==> src/rtl/hw4_pkg.sv <==
// Shared types and constants for the serial feed stage.
package hw4_pkg;

   typedef enum logic [1:0] {
      IDLE,
      SHIFT,
      DONE
   } loader_state_t;

   localparam int unsigned LOADER_WIDTH_DEFAULT = 8;

endpackage

==> src/rtl/serial_loader.sv <==
// Parallel-to-serial feed stage for the downstream muxdff chain.
// Accepts a word on a valid/ready handshake and shifts it out MSB-first.
// Sel_out steers the downstream cell onto the serial bit only while a bit
// is actually being consumed; otherwise the cell recirculates its D0 path.
module serial_loader
   import hw4_pkg::*;
#(
   parameter int unsigned WIDTH = LOADER_WIDTH_DEFAULT
) (
   input  logic             Clock,
   input  logic             Reset_n,
   input  logic [WIDTH-1:0] Data,
   input  logic             Load_valid,
   output logic             Load_ready,
   input  logic             Hold,
   output logic             Bit_out,
   output logic             Sel_out,
   output logic             Busy,
   output logic             Done
);

   localparam int unsigned CW = $clog2(WIDTH);

   loader_state_t    state;
   loader_state_t    state_next;
   logic [WIDTH-1:0] shreg;
   logic [CW-1:0]    count;

   // State register.
   always_ff @(posedge Clock or negedge Reset_n) begin
      if (!Reset_n) begin
         state <= IDLE;
      end else begin
         state <= state_next;
      end
   end

   // Next-state and output decode; only Sel_out looks at an input (Hold).
   always_comb begin
      state_next = state;
      Load_ready = 1'b0;
      Busy       = 1'b0;
      Done       = 1'b0;
      Sel_out    = 1'b0;
      Bit_out    = 1'b0;
      case (state)
         IDLE: begin
            Load_ready = 1'b1;
            if (Load_valid) begin
               state_next = SHIFT;
            end
         end
         SHIFT: begin
            Busy    = 1'b1;
            Bit_out = shreg[WIDTH-1];
            Sel_out = !Hold;
            if (!Hold && (count == '0)) begin
               state_next = DONE;
            end
         end
         DONE: begin
            Busy       = 1'b1;
            Done       = 1'b1;
            state_next = IDLE;
         end
         default: begin
            state_next = IDLE;
         end
      endcase
   end

   // Shift register and bit counter; both freeze while Hold stalls a shift.
   always_ff @(posedge Clock or negedge Reset_n) begin
      if (!Reset_n) begin
         shreg <= '0;
         count <= '0;
      end else begin
         case (state)
            IDLE: begin
               if (Load_valid) begin
                  shreg <= Data;
                  count <= CW'(WIDTH - 1);
               end
            end
            SHIFT: begin
               if (!Hold) begin
                  shreg <= {shreg[WIDTH-2:0], 1'b0};
                  if (count != '0) begin
                     count <= count - 1'b1;
                  end
               end
            end
            default: begin
               shreg <= shreg;
               count <= count;
            end
         endcase
      end
   end

endmodule

==> config.mk <==
export PLATFORM = asap7
export DESIGN_NAME = serial_loader
export DESIGN_NICKNAME = d
export VERILOG_FILES = /design/src/rtl/hw4_pkg.sv /design/src/rtl/serial_loader.sv
export SDC_FILE = /design/constraint.sdc
export NUM_CORES = 1
export LEC_CHECK = 0
export BUFFER_PORTS_ARGS = -buffer_cell BUFx2_ASAP7_75t_R
export CAP_MARGIN = 20
export CORE_MARGIN = 0.75
export CORE_UTILIZATION = 58
export CORNER = WC
export DETAILED_ROUTE_END_ITERATION = 12
export HOLD_SLACK_MARGIN = 3.0
export PLACE_DENSITY = 0.82
export SLEW_MARGIN = 20
export SYNTH_ARGS = -nofsm -noshare
export SYNTH_HDL_FRONTEND = slang
export SYNTH_SLANG_ARGS = --single-unit
export TNS_END_PERCENT = 1
==> constraint.sdc <==
# times in ps, capacitances in fF
create_clock -name Clock -period 510 [get_ports Clock]
set_input_delay 25.5 -clock Clock [delete_from_list [all_inputs] [get_ports Clock]]
set_output_delay 25.5 -clock Clock [all_outputs]
set_load 5 [all_outputs]
==> results.toml, run 1 <==
[setup_path]
critical_path_class = "flip-flop to primary output"
worst_ep_required_time_ps = 485
reg2reg_depth = 4
critical_path.max_stage_delay_ps = 104
crit_family = "buffers and inverters"
crit_arrival_ps = 357
path_buf_inv = 2
cpMostUsedCell = "BUFx2"
crit_end = "Busy"
cp_cell_sequence = "BUFx2, XOR2x2, BUFx2"
crit_fanout = 20
crit_path_start_kind = "flip-flop"
cp_slowest_cell = "DFFASRHQNx1"
cp.depth = 3
startpoint = "state[0]"
worstReg2RegEnd = "shreg[0]"
end_kind = "primary output"
reg2reg_slack_ps = 142
reg2reg_from = "state[1]"

[detailed_routing]
totalWireLength_um = 200
drc = 0
drtPass1Iterations = 2
drtIter0Drc = 12
ant_nets = 0
viasPerCell = 5.98
num_vias = 855
wire_per_inst_um = 1.40

[clocking]
htreeDepth = 1
cts.sinks = 13
clkTransAtPathRegs_ps = 38
cts_tree = "built"
clockRootBuffer = "BUFx2"
cts_buffer_depth = 2
cts_setup_buffers = 0
cts_buffers = 3
insertion_delay_ps = 62

[synth]
synthFlopType = "DFFASRHQNx1"
avgSynthCellArea_um2 = 0.143
netlist_area_um2 = 11.6
yosysUniqueCellTypes = 26
synth_seq_cells = 13
postSynth.asyncResetShare = 1.00
synthCells = 81
yosysWarnings = 1
ys_seq_area_frac = 0.426

[sta]
slew_violations = 0
fmax_ghz = 2.61
period_share = 0.750
worst_slack_ps = 128
finalHoldViolCount = 0
timing.hold.ws_ps = 6.41
fin_crit_ps = 382
setup_viol = 0
setup_tns_ps = 0
worst_pin_slew_ps = 121
rsz0062_at_grt = "no"
finClkSkew_ps = 5.35
slew_headroom = 0.623

[placement]
place.gp.congestion = 0.506
placed_cell_area_um2 = 13.6
dp_slack_ps = 172
post-dp-hpwl_um = 149
io_buffers = 16

[layout]
final_nets = 124
diodes = 0
layout-drive-gt1-share = 0.342
final.fill_count = 108
design_area_um2 = 14.2
multi_input_area_um2 = 5.60
synthToLayoutAreaGrowth_pct = 22.8
ff_latch_area_um2 = 4.93
post-route-util = 0.742

[power_and_ir_drop]
p_per_area_mw_per_mm2 = 10200
ir_worst_vdd_mv = 4.22
p_leak_nw = 120

[die]
start_util = 0.604
die_area_um2 = 35.6
coreArea_um2 = 19.1
die_h_um = 5.96
die_w_um = 5.96
top_level_ports = 17
num_rows = 16

[global_route]
gr-total-overflow = 0
grt_pass1_wl_um = 329
grt_use_total = 0.0768
grt_max_degree = 21
grt_pass1_vias = 799

[min_path]
hold_path.class = "input port to async pin"

[status]
outcome = "complete, no violations"

[flow_run]
max-cap-violations = 0
==> state kept, by name, indices dropped and copies added, names as in the netlist <==
name   cells
shreg      8
state      2
count      3
==> worst min-delay path, stage by stage <==
cell and delay, ps:
BUFx2 19, BUFx2 22, BUFx2 52
==> layout make-up <==
class                   instances  area share
repair buffers                 21       0.108
inverters                       7      0.0246
tie cells                      13      0.0400
well taps                      32      0.0657
clock buffers                   4      0.0205
multi-input cells              53       0.394
flip-flops and latches         13       0.347
==> repair_timing <==
item	CTS	global route
resized for setup	0	0
hold buffers	4	0
hold endpoints to repair	14	0
==> cell usage in the layout (no fill, tap or decap) <==
| cell type | count |
|---|---|
| AND2x2 | 4 |
| AOI211x1 | 1 |
| INVx3 | 1 |
| AND4x1 | 8 |
| BUFx2 | 25 |
| AOI21x1 | 7 |
| OR5x1 | 1 |
| NAND2x2 | 2 |
| INVx1 | 5 |
| XOR2x2 | 1 |
| OA21x2 | 2 |
| AND3x1 | 3 |
| NOR2x1 | 2 |
| OR4x1 | 1 |
| AO21x1 | 2 |
| TIEHIx1 | 13 |
| DFFASRHQNx1 | 13 |
| OAI21x1 | 7 |
| INVx2 | 1 |
| AO32x1 | 1 |
| OR3x1 | 8 |
| NAND2x1 | 1 |
| OA211x2 | 2 |
==> synth_stat cells, types with 2 or more instances <==
cell type / count / area share
AND3x1: 3 / 0.023
AND2x2: 4 / 0.030
AOI21x1: 7 / 0.071
BUFx2: 4 / 0.025
NOR2x1: 2 / 0.015
INVx1: 5 / 0.019
AND4x1: 8 / 0.071
DFFASRHQNx1: 13 / 0.43
AO21x1: 2 / 0.015
NAND2x2: 2 / 0.025
OAI21x1: 7 / 0.071
OR3x1: 8 / 0.061
OA21x2: 2 / 0.018
OA211x2: 2 / 0.020
==> logic make-up (layout without fill, tap and decap cells) <==
family	count (synthesis)	in the layout	share of synthesized area
and+or+nand+nor	30	30	0.251
AOI/OAI and AO/OA	22	22	0.219
buffers and inverters	14	32	0.0858
DFF	13	13	0.426
other	1	13	0.00378
xor gates and xnor gates	1	1	0.0139
==> where the power goes <==
group / total, mW / internal [mW] / switching, mW
registers: 0.0501 / 0.0401 / 0.00998
logic: 0.0816 / 0.0382 / 0.0433
clock network: 0.0137 / 0.00618 / 0.00756
==> worst min path at each step <==
stage / cells after the start / end / slack [ps] / from
final: 3 / shreg[1] / 6 / Reset_n
after global routing: 3 / shreg[1] / 8 / Reset_n
after CTS: 3 / shreg[1] / 5 / Reset_n
after detailed placement: 1 / shreg[1] / 40 / Reset_n
after global placement: 1 / shreg[1] / 39 / Reset_n
after floorplan: 0 / count[0] / -3 / Reset_n
==> layer usage <==
layer | wire, um | share of wire | global-route usage
M7 | 0 | 0 | 0
M6 | 0 | 0 | 0
M5 | 8 | 0.040 | 0.0410
M4 | 22 | 0.11 | 0.0283
M3 | 98 | 0.49 | 0.143
M2 | 71 | 0.36 | 0.166
==> per-stage QoR <==
step	power, mW	instances
final	0.145	143
after global routing	0.151	143
after CTS	0.146	143
after detailed placement	0.131	135
after global placement	0.130	135
after floorplan	0.123	93
No activity file was read; power rests on OpenSTA's default activity.
==> run 2, diff against run 1 <==
--- a/config.mk
+++ b/config.mk
@@ -8,11 +8,11 @@
 export BUFFER_PORTS_ARGS = -buffer_cell BUFx2_ASAP7_75t_R
 export CAP_MARGIN = 20
 export CORE_MARGIN = 0.75
-export CORE_UTILIZATION = 58
+export CORE_UTILIZATION = 49
 export CORNER = WC
 export DETAILED_ROUTE_END_ITERATION = 12
 export HOLD_SLACK_MARGIN = 3.0
-export PLACE_DENSITY = 0.82
+export PLACE_DENSITY = 0.74
 export SLEW_MARGIN = 20
 export SYNTH_ARGS = -nofsm -noshare
 export SYNTH_HDL_FRONTEND = slang
==> constraint.sdc (replaced) <==
# times in ps, capacitances in fF
create_clock -name Clock -period 310 [get_ports Clock]
set_input_delay 15.5 -clock Clock [delete_from_list [all_inputs] [get_ports Clock]]
set_output_delay 15.5 -clock Clock [all_outputs]
set_load 5 [all_outputs]
==> results.toml, run 2 (same netlist as run 1, synthesis figures left out) <==
[sta]
slew_headroom = 0.724
fmax_ghz = 3.06
slew_violations = 0
setup_viol = 14
finalHoldViolCount = 0
timing.hold.ws_ps = 10.5
period_share = 1.05
fin_crit_ps = 327
worst_pin_slew_ps = 88.4
worst_slack_ps = -16.7
finClkSkew_ps = 4.88
rsz0062_at_grt = "yes"

[clocking]
clockRootBuffer = "BUFx2"
cts_buffers = 3
insertion_delay_ps = 62
cts_tree = "built"
clkTransAtPathRegs_ps = 39
cts.sinks = 13
htreeDepth = 1
cts_buffer_depth = 2

[detailed_routing]
num_vias = 1020
drtPass1Iterations = 2
wire_per_inst_um = 1.58
totalWireLength_um = 262
drtIter0Drc = 35
viasPerCell = 6.14
ant_nets = 0
drc = 0

[power_and_ir_drop]
power_frac_comb = 0.638
ir_worst_vdd_mv = 6.76
p_per_area_mw_per_mm2 = 16900
pwr-share-clk = 0.081
p_int_mw = 0.174
power.switching_mw = 0.113
p_seq_frac = 0.281
p_sw_frac = 0.394
p_leak_nw = 188

[setup_path]
crit_arrival_ps = 367
worstReg2RegEnd = "shreg[0]"
critical_path_class = "flip-flop to flip-flop"
reg2reg_depth = 4
crit_path_start_kind = "flip-flop"
end_kind = "flip-flop"
reg2reg_slack_ps = -17
crit_fanout = 9
reg2reg_from = "state[1]"
worst_ep_required_time_ps = 351

[layout]
top_register = "shreg"
post-route-util = 0.771
diodes = 0
synthToLayoutAreaGrowth_pct = 47.0
final_nets = 145
largest_reg_flops = 8
layout-drive-gt1-share = 0.462
design_area_um2 = 17.0
final_cell_mix = "26 x BUFx2, 13 x DFFASRHQNx1, 13 x TIEHIx1, 11 x BUFx6f"
layout_commonest_cell = "BUFx2"
reg.largest.list = "shreg (8), count (3), state (2)"
layout.cells.non_filler = 166

[placement]
io_buffers = 16
dp_cells = 142
placed_cell_area_um2 = 14.1
post-dp-hpwl_um = 157
dp_slack_ps = 1.04
place.gp.congestion = 0.477

[global_route]
grt_max_degree = 14
grt_pass1_vias = 974
grt_pass1_wl_um = 413
grt_use_total = 0.0829
gr-total-overflow = 0

[status]
outcome = "complete, but fails checks"
violations = "setup timing"

[min_path]
min_from = "Load_valid"
hold_path.class = "input port to flip-flop"
hold_depth = 3
whs_endpoint = "shreg[0]"

[die]
num_rows = 17
die_h_um = 6.36
start_util = 0.524
die_w_um = 6.36
top_level_ports = 17
coreArea_um2 = 22.1
die_area_um2 = 40.4

[flow_run]
max-cap-violations = 0
==> run 2: routing by layer <==
metal | wire (um) | GRT usage | vias to the layer above
M3 | 141 | 0.178 | 79
M5 | 12 | 0.0431 | 0
M2 | 85 | 0.156 | 552
M6 | 0 | 0 | 0
M1 | - | - | 375
M4 | 23 | 0.0260 | 14
M7 | 0 | 0 | -
==> run 2: layout make-up <==
| type | count | area [um^2] |
|---|---|---|
| Timing Repair Buffer | 42 | 4.02 |
| Tap cell | 34 | 0.991 |
| Sequential cell | 13 | 4.93 |
| Clock buffer | 4 | 0.292 |
| Tie cell | 13 | 0.569 |
| Multi-Input combinational cell | 53 | 5.83 |
| Fill cell | 85 | 5.06 |
| Inverter | 7 | 0.365 |
==> run 2: repair_timing <==
item	in CTS	in global routing
setup endpoints to repair	12	17
endpoints found under the hold margin	14	1
setup buffers	13	0
cloned	1	0
pin swaps	4	9
hold buffers	5	1
gates resized for setup	28	12
==> run 2: power groups by stage <==
| stage | Clock [mW] | Sequential [mW] | Combinational, mW |
|---|---|---|---|
| floorplan | 0 | 0.0798 | 0.122 |
| finish | 0.0233 | 0.0808 | 0.183 |
| CTS | 0.0229 | 0.0802 | 0.173 |
| global route | 0.0249 | 0.0822 | 0.191 |
| detailed placement | 0 | 0.0814 | 0.140 |
| global placement | 0 | 0.0810 | 0.138 |
==> run 2: how the worst max path moves through the flow <==
stage	from	endpoint	cells past startpoint
after floorplan	state[0]	count[1]	5
after global placement	state[0]	shreg[1]	5
after detailed placement	state[1]	shreg[0]	3
after CTS	state[0]	Bit_out	5
after global routing	state[0]	Bit_out	5
final	state[1]	shreg[0]	4
==> run 2: critical path, stage by stage, from the launching register on <==
cell         delay (ps)
DFFASRHQNx1         116
BUFx3                46
OA21x2               41
NAND2x2              51
AO32x1               48
==> run 2: through the flow <==
| stage | TNS, ps | power, mW |
|---|---|---|
| floorplan | -6.12 | 0.202 |
| global placement | 0 | 0.219 |
| detailed placement | 0 | 0.221 |
| CTS | -46.6 | 0.276 |
| global route | -251 | 0.298 |
| finish | -121 | 0.288 |
==> run 3, diff against run 2 <==
--- a/config.mk
+++ b/config.mk
@@ -7,7 +7,7 @@
 export LEC_CHECK = 0
 export BUFFER_PORTS_ARGS = -buffer_cell BUFx2_ASAP7_75t_R
 export CAP_MARGIN = 20
-export CORE_MARGIN = 0.75
+export CORE_MARGIN = 1.2
 export CORE_UTILIZATION = 49
 export CORNER = WC
 export DETAILED_ROUTE_END_ITERATION = 12
==> results.toml, run 3 (same netlist as run 1, synthesis figures left out) <==
[clocking]
cts_tree = "built"
cts_buffer_depth = 2
cts_buffers = 3
clkTransAtPathRegs_ps = 36
clockRootBuffer = "BUFx2"
insertion_delay_ps = 62
htreeDepth = 1
cts.sinks = 13

[sta]
period_share = 1.03
fmax_ghz = 3.13
slew_violations = 0
rsz0062_at_grt = "yes"
worst_pin_slew_ps = 86.2
worst_slack_ps = -9.32
setup_viol = 12
timing.hold.ws_ps = 11.0
slew_headroom = 0.731
fin_crit_ps = 319
setup_tns_ps = -64.2
finClkSkew_ps = 4.73
finalHoldViolCount = 0

[global_route]
gr-max-usage-layer = "M2"
grt_use_total = 0.0594
gr-total-overflow = 0
m2_usage = 0.121
grt_max_degree = 14
grt_pass1_vias = 903
grt_pass1_wl_um = 389
use_m4 = 0.0179
gr-usage-m3 = 0.119

[layout]
reg.largest.list = "shreg (8), count (3), state (2)"
top_register = "shreg"
layout_commonest_cell = "BUFx2"
largest_reg_flops = 8
final_cell_mix = "25 x BUFx2, 13 x DFFASRHQNx1, 13 x TIEHIx1, 9 x BUFx6f"
final_nets = 141
design_area_um2 = 16.5
diodes = 0
synthToLayoutAreaGrowth_pct = 42.5
layout-drive-gt1-share = 0.445

[setup_path]
worst_ep_required_time_ps = 295
crit_path_start_kind = "flip-flop"
worstReg2RegEnd = "count[1]"
critical_path_class = "flip-flop to primary output"
reg2reg_depth = 5
reg2reg_from = "state[0]"
crit_arrival_ps = 304
crit_fanout = 5
critical_path.max_stage_delay_ps = 115
cp_cell_sequence = "INVx2, BUFx6f, AND3x4, BUFx6f"
cp_slowest_cell = "DFFASRHQNx1"
end_kind = "primary output"
reg2reg_slack_ps = -8
startpoint = "state[0]"
cpMostUsedCell = "BUFx6f"
crit_end = "Sel_out"

[power_and_ir_drop]
p_leak_nw = 173
p_int_mw = 0.170
finalPower_mw = 0.280
pwr-share-clk = 0.081
p_sw_frac = 0.391
ir_worst_vdd_mv = 7.59
p_seq_frac = 0.288
power.switching_mw = 0.109
p_per_area_mw_per_mm2 = 17000
power_frac_comb = 0.631

[placement]
dp_slack_ps = 0.647
placed_cell_area_um2 = 14.1
io_buffers = 16
place.gp.congestion = 0.469
post-dp-hpwl_um = 164

[detailed_routing]
ant_nets = 0
route.m4.wl_um = 11
drc = 0
wire_per_inst_um = 1.47
drtIter0Drc = 20
wl_m3_um = 121
drt-m2-wl_um = 89
num_vias = 942
drtPass1Iterations = 2
totalWireLength_um = 238
viasPerCell = 5.81

[die]
die_area_um2 = 52.7
start_util = 0.524
top_level_ports = 17
coreArea_um2 = 22.1
num_rows = 17
die_w_um = 7.26
die_h_um = 7.26

[status]
outcome = "complete, but fails checks"
violations = "setup timing"

[flow_run]
max-cap-violations = 0

[min_path]
min_from = "Data[0]"
hold_path.class = "input port to flip-flop"
run 3: worst min-delay path by stage:
stage | endpoint | slack [ps] | cells after the start
2_1_floorplan | count[0] | -13 | 0
3_3_place_gp | shreg[4] | 30 | 1
3_5_place_dp | shreg[6] | 30 | 1
4_1_cts | shreg[0] | 10 | 3
5_1_grt | shreg[0] | 7 | 3
6_report | shreg[0] | 11 | 3
run 3: stage by stage:
stage                     utilization  instances
final                           0.747        162
after global placement          0.637        141
after floorplan                     -         93
after detailed placement        0.637        141
after global routing            0.747        162
after CTS                       0.721        159
run 3: what timing repair did:
| action | 4_1_cts | 5_1_grt |
|---|---|---|
| pin swaps | 3 | 3 |
| hold endpoints to repair | 14 | 0 |
| resized for setup | 19 | 7 |
| setup endpoints to repair | 5 | 17 |
| cloned | 1 | 0 |
| hold buffers | 5 | 0 |
| setup buffers | 8 | 3 |
run 3: power by group through the flow:
stage          Sequential [mW]  Clock, mW  Combinational, mW
3_3_place_gp            0.0810          0              0.140
3_5_place_dp            0.0816          0              0.141
6_report                0.0805     0.0228              0.176
5_1_grt                 0.0817     0.0245              0.185
2_1_floorplan           0.0798          0              0.122
4_1_cts                 0.0803     0.0229              0.163
run 3: worst max-delay path: cells and delay by family, from the launching register on:
family                 cells  cell delay, ps
AND/OR/NAND/NOR            1              41
flip-flops                 1             115
buffers and inverters      3              86
run 3: metal layers:
layer	part of all wire	up-vias
M5	0.059	0
M4	0.046	15
M1	-	367
M7	0	-
M3	0.51	43
M6	0	0
M2	0.37	517
run 3: layout make-up:
cell class / count / area [um^2]
well taps: 34 / 0.991
inverters: 7 / 0.350
flip-flops and latches: 13 / 4.93
multi-input cells: 53 / 5.77
repair buffers: 38 / 3.57
clock buffers: 4 / 0.292
tie cells: 13 / 0.569
fillers: 108 / 5.58
